### src/rtl/shift_reg_univ.sv
// Universal shift register: parallel load, shift, rotate and invert, plus a
// burst mode that serialises the whole register out of sout_r, LSB first.
module shift_reg_univ #(
  parameter int unsigned      WIDTH     = 8,
  parameter logic [WIDTH-1:0] RESET_VAL = '0
) (
  input  logic             clk,
  input  logic             clear,
  input  logic             en,
  input  logic [2:0]       mode,
  input  logic [WIDTH-1:0] d,
  input  logic             sin_l,
  input  logic             sin_r,
  input  logic             start,
  output logic [WIDTH-1:0] q,
  output logic [WIDTH-1:0] qb,
  output logic             sout_l,
  output logic             sout_r,
  output logic             busy,
  output logic             done
);

  localparam int unsigned     CntW    = $clog2(WIDTH + 1);
  localparam logic [CntW-1:0] LastCnt = CntW'(WIDTH - 1);

  typedef enum logic [1:0] {StIdle, StShift, StDone} state_e;

  state_e          state_q, state_d;
  logic [CntW-1:0] cnt_q, cnt_d;
  logic [WIDTH-1:0] q_q, q_d;

  always_comb begin
    state_d = state_q;
    cnt_d   = cnt_q;
    q_d     = q_q;
    unique case (state_q)
      StIdle: begin
        // start wins over any mode operation requested in the same cycle
        if (start) begin
          state_d = StShift;
          cnt_d   = '0;
        end else if (en) begin
          case (mode)
            3'b001:  q_d = d;
            3'b010:  q_d = {q_q[WIDTH-2:0], sin_r};
            3'b011:  q_d = {sin_l, q_q[WIDTH-1:1]};
            3'b100:  q_d = {q_q[WIDTH-2:0], q_q[WIDTH-1]};
            3'b101:  q_d = {q_q[0], q_q[WIDTH-1:1]};
            3'b110:  q_d = ~q_q;
            default: q_d = q_q;
          endcase
        end
      end
      StShift: begin
        q_d   = {sin_l, q_q[WIDTH-1:1]};
        cnt_d = cnt_q + CntW'(1);
        if (cnt_q == LastCnt) begin
          state_d = StDone;
        end
      end
      StDone: begin
        state_d = StIdle;
      end
      default: begin
        state_d = StIdle;
      end
    endcase
  end

  always_ff @(posedge clk) begin
    if (clear) begin
      q_q     <= RESET_VAL;
      state_q <= StIdle;
      cnt_q   <= '0;
    end else begin
      q_q     <= q_d;
      state_q <= state_d;
      cnt_q   <= cnt_d;
    end
  end

  assign q      = q_q;
  assign qb     = ~q_q;
  assign sout_l = q_q[WIDTH-1];
  assign sout_r = q_q[0];
  assign busy   = (state_q == StShift);
  assign done   = (state_q == StDone);

endmodule

### config.mk
export PLATFORM = asap7
export DESIGN_NAME = shift_reg_univ
export DESIGN_NICKNAME = d
export VERILOG_FILES = /design/src/rtl/shift_reg_univ.sv
export SDC_FILE = /design/constraint.sdc
export NUM_CORES = 1
export LEC_CHECK = 0
export BUFFER_PORTS_ARGS = -buffer_cell BUFx3_ASAP7_75t_R
export CELL_PAD_IN_SITES_DETAIL_PLACEMENT = 1
export CELL_PAD_IN_SITES_GLOBAL_PLACEMENT = 1
export CORE_MARGIN = 1
export CORE_UTILIZATION = 35
export CORNER = WC
export CTS_BUF_LIST = BUFx16f_ASAP7_75t_R
export CTS_CLUSTER_SIZE = 16
export DETAILED_ROUTE_END_ITERATION = 10
export GPL_ROUTABILITY_DRIVEN = 1
export GPL_TIMING_DRIVEN = 0
export HOLD_SLACK_MARGIN = 3.0
export PLACE_DENSITY = 0.79
export SLEW_MARGIN = 40
export SYNTH_ARGS = -nofsm -noshare
export SYNTH_HDL_FRONTEND = slang
export SYNTH_SLANG_ARGS = --single-unit
### constraint.sdc
# times in ps, capacitances in fF
create_clock -name clk -period 285 [get_ports clk]
set_input_delay 28.5 -clock clk [delete_from_list [all_inputs] [get_ports clk]]
set_output_delay 28.5 -clock clk [all_outputs]
set_load 1 [all_outputs]
==> impl_metrics.csv, run 1 <==
group,metric,value,unit
worst_hold_path,hold_start,"clear",
timing,final_hold_viol_count,0,
timing,rsz0062_at_grt,"yes",
place,portBuffers,33,
timing,slew_headroom,72.3,%
synth,synth_fp_nets,155,
place,gp_congestion,0.491,
final_layout,layout-drive-gt1-share,54.5,%
route,wl,423,µm
global_route,grt_overflow,0,
route,vias,1450,
critical_path,worstSetupPathType,"reg2reg",
worst_hold_path,whs_path_depth,3,
pwr,p_total,0.187,mW
pwr,power_switching,0.0465,mW
route,first_pass_iters,3,
critical_path,arrival,334,ps
global_route,grt_max_degree,11,
status,violations,"negative setup slack",
timing,worst_clock_skew,2.12,ps
clocking,cts_sinks,14,
final_layout,final_cells,226,
clocking,htreeDepth,1,
pwr,p_seq_share,29.5,%
timing,hold_ws,21.0,ps
route,detail-route-antenna-nets,0,
clocking,cts.clk_slew.worst_paths,13,ps
synth,synth_area,15.8,µm²
route,wl_per_cell,1.87,µm
clocking,insertion_delay,50,ps
timing,clock.fmax,3.30,GHz
global_route,grt_pass1_wl,671,µm
pwr,switching_share,24.9,%
floorplanning,die_x,8.72,µm
timing,drv_slew,0,
place,place_ws,-37.8,ps
synth,ys_types,29,
timing,period_share,106,%
route,drt_iter0_drc,37,
route,drc,0,
place,dp.cells,219,
floorplanning,num_rows,24,
route,vias_per_cell,6.42,
timing,setup_tns,-82.0,ps
worst_hold_path,holdCritPathClass,"in2reg",
pwr,combPwrFrac,28.2,%
pwr,p_clk_share,42.3,%
final_layout,area_delta_synth_final,39.2,%
clocking,clk_root_buffer_cell,"BUFx16f",
floorplanning,core-area,43.4,µm²
critical_path,path_max_fanout,7,
timing,fin_ws,-17.9,ps
pwr,peakVddDrop,2.41,mV
floorplanning,start_util,36.5,%
synth,postSynthCellCount,138,
pwr,p_leak,295,nW
critical_path,r2r_slack,-18,ps
floorplanning,die_h,8.72,µm
critical_path,rr_worst_depth,5,
floorplanning,die_area,76.1,µm²
worst_hold_path,whs_endpoint,"cnt_q[3]",
critical_path,required,316,ps
critical_path,worstReg2RegEnd,"cnt_q[1]",
synth,avgSynthCellArea,0.115,µm²
final_layout,finalNetCount,196,
timing,min_period,303,ps
clocking,cts_tree,"done",
synth,synth_seq_cells,14,
final_layout,diodes,0,
synth,yosysWarnings,1,
timing,tightest_slew,88.5,ps
run,drv_cap,0,
global_route,grt_usage,6.91,%
global_route,grt_pass1_vias,1462,
critical_path,end_kind,"flop",
timing,finalSetupViolCount,12,
clocking,clk_path_buf_depth,2,
synth,seq_area_frac_synth,25.8,%
floorplanning,io-pin-count,37,
clocking,cts_buffers,3,
critical_path,regToRegStartpoint,"state_q[1]",
place,place_hpwl,309,µm
pwr,power_density,8480,nW/µm²
critical_path,worstSetupStartpointType,"flop",
status,status,"finished with violations",
pwr,power.internal,0.140,mW
[metal layers]
layer  routed length, µm  vias to the layer above  track usage, %
M1                     -                      569               -
M2                   158                      771            14.5
M3                   205                       84            13.6
M4                    32                       26            1.77
M7                     0                        -               0
M5                    26                        0            3.82
M6                     0                        0               0
[flip-flops by register name, summed over array words and instances (netlist names)]
| register | flops |
|---|---|
| cnt_q | 4 |
| q | 8 |
| state_q | 2 |
[how the worst max path moves through the flow]
| stage | start | endpoint | depth (start not counted) |
|---|---|---|---|
| 2_1_floorplan | state_q[0] | cnt_q[3] | 6 |
| 3_3_place_gp | state_q[0] | cnt_q[3] | 6 |
| 3_5_place_dp | state_q[0] | cnt_q[3] | 6 |
| 4_1_cts | state_q[1] | cnt_q[1] | 5 |
| 5_1_grt | state_q[1] | cnt_q[1] | 5 |
| 6_report | state_q[1] | cnt_q[1] | 5 |
[cell families (layout without fill, tap and decap cells)]
kind of cell    after synthesis  count (layout)  synth area share [%]
compound gates               41              41                  29.9
xor+xnor                      1               1                  1.01
buf+inv                      38              78                  15.9
flops                        14              14                  25.8
simple gates                 44              44                  27.4
[worst max-delay path: stages (launching register included)]
cell and delay [ps]:
DFFHQNx1 107, INVx2 42, OR3x1 51, OA21x2 29, OAI22x1 21, AND2x2 35
[power by group through the flow]
stage | Sequential (mW) | Combinational [mW] | Clock (mW)
2_1_floorplan | 0.0557 | 0.0371 | 0
3_3_place_gp | 0.0557 | 0.0527 | 0
3_5_place_dp | 0.0557 | 0.0530 | 0
4_1_cts | 0.0550 | 0.0521 | 0.0793
5_1_grt | 0.0552 | 0.0552 | 0.0811
6_report | 0.0550 | 0.0527 | 0.0790
[area by class of cell]
type	count	area [µm²]
fill	296	21.4
multi-input combinational	86	9.29
timing repair buffer	46	4.14
sequential	14	4.08
tap	48	1.40
inverter	21	1.11
buffer	7	0.977
clock buffer	3	0.962
clock inverter	1	0.0583
[cell usage after synthesis]
cell type | count | share of area, %
AND2x4 | 1 | 0.92
OA211x2 | 3 | 2.2
AND5x2 | 1 | 1.8
NAND2x1 | 10 | 5.5
AND3x1 | 7 | 3.9
OAI22x1 | 1 | 0.92
XNOR2x2 | 1 | 1.0
INVx1 | 19 | 5.3
NAND2x2 | 1 | 0.92
OA222x2 | 6 | 6.6
AOI21x1 | 2 | 1.5
BUFx3 | 8 | 4.4
NOR2x2 | 1 | 0.92
OR2x2 | 2 | 1.1
AO32x1 | 8 | 5.9
OR5x1 | 1 | 0.74
BUFx2 | 6 | 2.8
AND5x1 | 1 | 0.74
BUFx6f | 3 | 2.8
AND4x1 | 2 | 1.3
OA21x2 | 10 | 6.5
DFFHQNx1 | 14 | 26
OAI21x1 | 1 | 0.74
AO21x1 | 10 | 5.5
OR4x1 | 1 | 0.65
NOR2x1 | 1 | 0.55
AND2x2 | 2 | 1.1
OR3x1 | 13 | 7.2
INVx2 | 2 | 0.74
[repair_timing]
action                                  CTS  global route
endpoints found under the setup margin   15            12
endpoints found under the hold margin     1             0
pin swaps                                 8             9
gates resized for setup                   5             3
hold buffers                              1             0
setup buffers                             7             5
[stage by stage]
step,util (%),instance area (µm²)
after floorplan,-,16.3
after global placement,47.3,20.5
after detailed placement,47.3,20.5
after CTS,50.1,21.7
after global routing,50.7,22.0
final,50.7,22.0
[cell usage in the layout, fill, tap and decap left out, drive strengths merged]
master	instances
NOR2	2
OR3	13
DFFHQN	14
OA21	10
AOI21	2
OA222	6
OAI21	1
BUF	56
OA211	3
AO32	8
OR5	1
OR4	1
OAI22	1
AND5	2
AND2	3
NAND2	11
XNOR2	1
AO21	10
OR2	2
AND3	7
INV	22
AND4	2
Note: power is estimated with default switching activity, not from simulation.
==> run 2: changes to the inputs <==
- CORE_MARGIN: 1 -> 3
- CORE_UTILIZATION: 35 -> 39
- PLACE_DENSITY: 0.79 -> 0.83
- clock period: 285 -> 320 ps (I/O delays scaled with it)
==> impl_metrics.csv, run 2 (synthesis results as in run 1) <==
group,metric,value,unit
floorplanning,core-area,37.5,µm²
timing,fin_ws,11.0,ps
timing,slew_headroom,71.2,%
timing,min_period,309,ps
global_route,grt_usage,3.74,%
critical_path,cp_slowest_cell,"DFFHQNx1",
clocking,clk_path_buf_depth,2,
route,vias,1449,
global_route,grt_overflow,0,
critical_path,path_max_fanout,10,
final_layout,finish.utilization,56.4,%
route,first_pass_iters,2,
route,wl_m2,166,µm
floorplanning,die_x,12.4,µm
route,vias_per_cell,6.56,
clocking,ctsHoldBuffers,0,
critical_path,end_kind,"flop",
clocking,cts_sinks,14,
global_route,grt_pass1_wl,719,µm
route,detail-route-antenna-nets,0,
timing,period_share,96.6,%
place,gp_congestion,0.475,
place,place_hpwl,380,µm
clocking,insertion_delay,50,ps
place,place_ws,-15.1,ps
pwr,p_leak,278,nW
clocking,cts_tree,"done",
clocking,cts.clk_slew.worst_paths,13,ps
route,drc,0,
final_layout,diodes,0,
timing,finalSetupViolCount,0,
floorplanning,start_util,42.2,%
critical_path,required,352,ps
clocking,ctsResizeCount,0,
timing,drv_slew,0,
route,wl_per_cell,2.17,µm
timing,worst_clock_skew,1.60,ps
critical_path,critPathBufInv,2,
timing,clock.fmax,3.24,GHz
pwr,peakVddDrop,3.04,mV
critical_path,crit_path_max_incr_delay,95,ps
global_route,grt_max_degree,11,
route,m3WireLength,207,µm
critical_path,cp_top_family,"flip-flops",
final_layout,layout_commonest_cell,"BUFx3",
global_route,grt_pass1_vias,1410,
final_layout,fill_cells,295,
worst_hold_path,holdCritPathClass,"in2reg",
floorplanning,num_rows,22,
timing,final_hold_viol_count,0,
clocking,clk_root_buffer_cell,"BUFx16f",
final_layout,area_delta_synth_final,33.9,%
final_layout,finalNetCount,195,
route,dr_wl_m4,73,µm
floorplanning,die_h,12.4,µm
clocking,htreeDepth,1,
critical_path,worstPathCellList,"BUFx2 -> AND3x1 -> AO21x1 -> AO32x1 -> BUFx3",
place,dp.cells,215,
final_layout,final_cell_mix,"BUFx3 (42), INVx1 (18), DFFHQNx1 (14)",
final_layout,final_cells,221,
pwr,power_density,7810,nW/µm²
critical_path,arrival,342,ps
timing,rsz0062_at_grt,"no",
critical_path,worstSetupPathType,"reg2reg",
route,drt_iter0_drc,19,
place,portBuffers,33,
final_layout,largest_reg_flops,8,
route,wl,480,µm
run,drv_cap,0,
clocking,cts_buffers,3,
status,status,"completed",
final_layout,layout-drive-gt1-share,49.2,%
floorplanning,die_area,153,µm²
timing,tightest_slew,92.0,ps
critical_path,worstSetupStartpointType,"flop",
floorplanning,io-pin-count,37,
timing,hold_ws,4.24,ps
pwr,p_total,0.166,mW
## run 2: final cells by class
type | count | area [µm²] | share of cell area [%]
multi-input cells | 86 | 9.21 | 43.5
flip-flops and latches | 14 | 4.08 | 19.3
repair buffers | 35 | 3.05 | 14.4
plain buffers | 17 | 1.57 | 7.43
well taps | 44 | 1.28 | 6.06
clock buffers | 3 | 0.962 | 4.54
inverters | 21 | 0.962 | 4.54
clock inverters | 1 | 0.0583 | 0.275
## run 2: stage by stage
| step | instance area, µm² | TNS [ps] |
|---|---|---|
| final | 21.2 | 0 |
| after detailed placement | 20.0 | -64.5 |
| after floorplan | 15.8 | 0 |
| after global placement | 20.0 | -47.7 |
| after global routing | 21.2 | 0 |
| after CTS | 21.2 | 0 |
## run 2: what timing repair did
item,in CTS,in global routing
setup endpoints to repair,2,0
hold endpoints to repair,0,0
setup buffers,2,0
## run 2: report_power, final
part	total (mW)	internal [mW]	switching [mW]	leakage (nW)
Clock	0.0698	0.0512	0.0186	21.9
Combinational	0.0471	0.0279	0.0190	219
Sequential	0.0487	0.0453	0.00337	37.8
Total	0.166	0.124	0.0409	278
## run 2: path summary, 6_finish.rpt
path                    from          to  slack [ps]  cells after the start
setup reg to reg  state_q[1]        q[7]          11                      5
setup / recovery  state_q[1]        q[7]          11                      5
hold / removal         clear    cnt_q[3]           4                      2
hold reg to reg     cnt_q[3]  state_q[1]         109                      1
## run 2: metal layers
layer / track usage [%] / part of all wire (%) / up-vias
M1: - / - / 567
M5: 1.86 / 6.7 / 0
M6: 0 / 0 / 0
M7: 0 / 0 / -
M2: 7.21 / 35 / 773
M4: 2.72 / 15 / 23
M3: 6.66 / 43 / 86
==> run 3: changes to the inputs <==
- MAX_ROUTING_LAYER: default -> M5
==> impl_metrics.csv, run 3 (synthesis results as in run 1) <==
group,metric,value,unit
status,status,"completed",
clocking,cts.clk_slew.worst_paths,13,ps
critical_path,end_kind,"flop",
critical_path,cp_slowest_cell,"DFFHQNx1",
global_route,grt_pass1_vias,1400,
final_layout,final_cell_mix,"BUFx3 (42), INVx1 (18), DFFHQNx1 (14)",
critical_path,worstPathCellList,"BUFx2 -> OA21x2 -> NAND2x1 -> OA211x2 -> BUFx2",
clocking,cts_buffers,3,
clocking,cts_sinks,14,
global_route,grt_max_degree,11,
timing,final_hold_viol_count,0,
clocking,insertion_delay,50,ps
final_layout,largest_reg_flops,8,
clocking,htreeDepth,1,
place,place_hpwl,380,µm
floorplanning,die_area,153,µm²
floorplanning,die_x,12.4,µm
timing,tightest_slew,91.6,ps
floorplanning,core-area,37.5,µm²
global_route,grt_pass1_wl,721,µm
timing,clock.fmax,3.24,GHz
pwr,p_leak,278,nW
final_layout,diodes,0,
clocking,clk_path_buf_depth,2,
final_layout,layout-drive-gt1-share,49.2,%
timing,period_share,96.6,%
place,dp.cells,215,
final_layout,multi_input_area,9.21,µm²
route,detail-route-antenna-nets,0,
pwr,p_total,0.166,mW
pwr,power_density,7840,nW/µm²
critical_path,crit_path_max_incr_delay,96,ps
floorplanning,num_rows,22,
final_layout,layout_commonest_cell,"BUFx3",
final_layout,fill_cells,295,
route,drc,0,
route,wl,480,µm
global_route,grt_usage,4.87,%
critical_path,arrival,354,ps
final_layout,finalNetCount,195,
clocking,cts_setup_buffers,2,
floorplanning,start_util,42.2,%
clocking,clk_root_buffer_cell,"BUFx16f",
critical_path,regToRegStartpoint,"state_q[1]",
timing,rsz0062_at_grt,"no",
run,drv_cap,0,
timing,slew_headroom,71.4,%
critical_path,r2r_slack,11,ps
floorplanning,die_h,12.4,µm
critical_path,rr_worst_depth,5,
route,wl_per_cell,2.17,µm
timing,min_period,309,ps
route,vias_per_cell,6.52,
critical_path,required,365,ps
critical_path,path_max_fanout,10,
timing,finalSetupViolCount,0,
final_layout,area_delta_synth_final,33.9,%
critical_path,cp-startpoint,"state_q[1]",
clocking,ctsHoldBuffers,0,
route,drt_iter0_drc,14,
critical_path,worstSetupPathType,"reg2reg",
final_layout,final_cells,221,
critical_path,worstSetupStartpointType,"flop",
place,portBuffers,33,
critical_path,crit_top_cell,"BUFx2",
place,gp_congestion,0.519,
pwr,peakVddDrop,3.05,mV
worst_hold_path,holdCritPathClass,"in2reg",
critical_path,worstReg2RegEnd,"cnt_q[0]",
critical_path,endpoint,"cnt_q[0]",
route,first_pass_iters,2,
timing,worst_clock_skew,1.56,ps
clocking,cts_tree,"done",
floorplanning,io-pin-count,37,
final_layout,final-seq-area,4.08,µm²
global_route,grt_overflow,0,
route,vias,1441,
clocking,ctsResizeCount,0,
timing,drv_slew,0,
-- run 3: stage by stage --
| stage | hold slack [ps] | area (µm²) | TNS (ps) | setup slack [ps] | util [%] |
|---|---|---|---|---|---|
| final | 4.05 | 21.2 | 0 | 11.0 | 56.4 |
| after global routing | 5.27 | 21.2 | 0 | 1.10 | 56.4 |
| after CTS | 4.04 | 21.2 | 0 | 9.42 | 56.4 |
| after detailed placement | 58.2 | 20.0 | -65.1 | -15.1 | 53.3 |
| after global placement | 55.8 | 20.0 | -48.2 | -18.0 | 53.3 |
| after floorplan | 23.3 | 15.8 | 0 | 3.53 | - |
-- run 3: how the worst min path moves through the flow --
stage | start | endpoint | cells past startpoint
detailed placement | clear | cnt_q[3] | 2
CTS | clear | cnt_q[3] | 2
floorplan | clear | cnt_q[3] | 1
global route | clear | cnt_q[3] | 2
finish | clear | cnt_q[3] | 2
global placement | clear | cnt_q[3] | 2
-- run 3: where the power goes --
part	switching, mW	internal (mW)
logic	0.0190	0.0279
clock network	0.0191	0.0512
registers	0.00339	0.0453
-- run 3: final cells by class --
| class | count | area share (%) |
|---|---|---|
| Buffer | 17 | 7.43 |
| Clock buffer | 3 | 4.54 |
| Tap cell | 44 | 6.06 |
| Clock inverter | 1 | 0.275 |
| Sequential cell | 14 | 19.3 |
| Inverter | 21 | 4.54 |
| Timing Repair Buffer | 35 | 14.4 |
| Multi-Input combinational cell | 86 | 43.5 |
-- run 3: worst max-delay path: cells and delay by family, from the launching register on --
kind | cells | cell delay (ps)
AND/OR/NAND/NOR | 1 | 14
buffers and inverters | 2 | 92
flip-flops | 1 | 96
AO/OA/AOI/OAI | 2 | 102
-- run 3: per-layer routing --
layer  global-route usage [%]  wire length [µm]
M5                       1.36                22
M3                       7.12               216
M7                          -                 0
M2                       7.30               171
M4                       2.54                69
M6                          -                 0
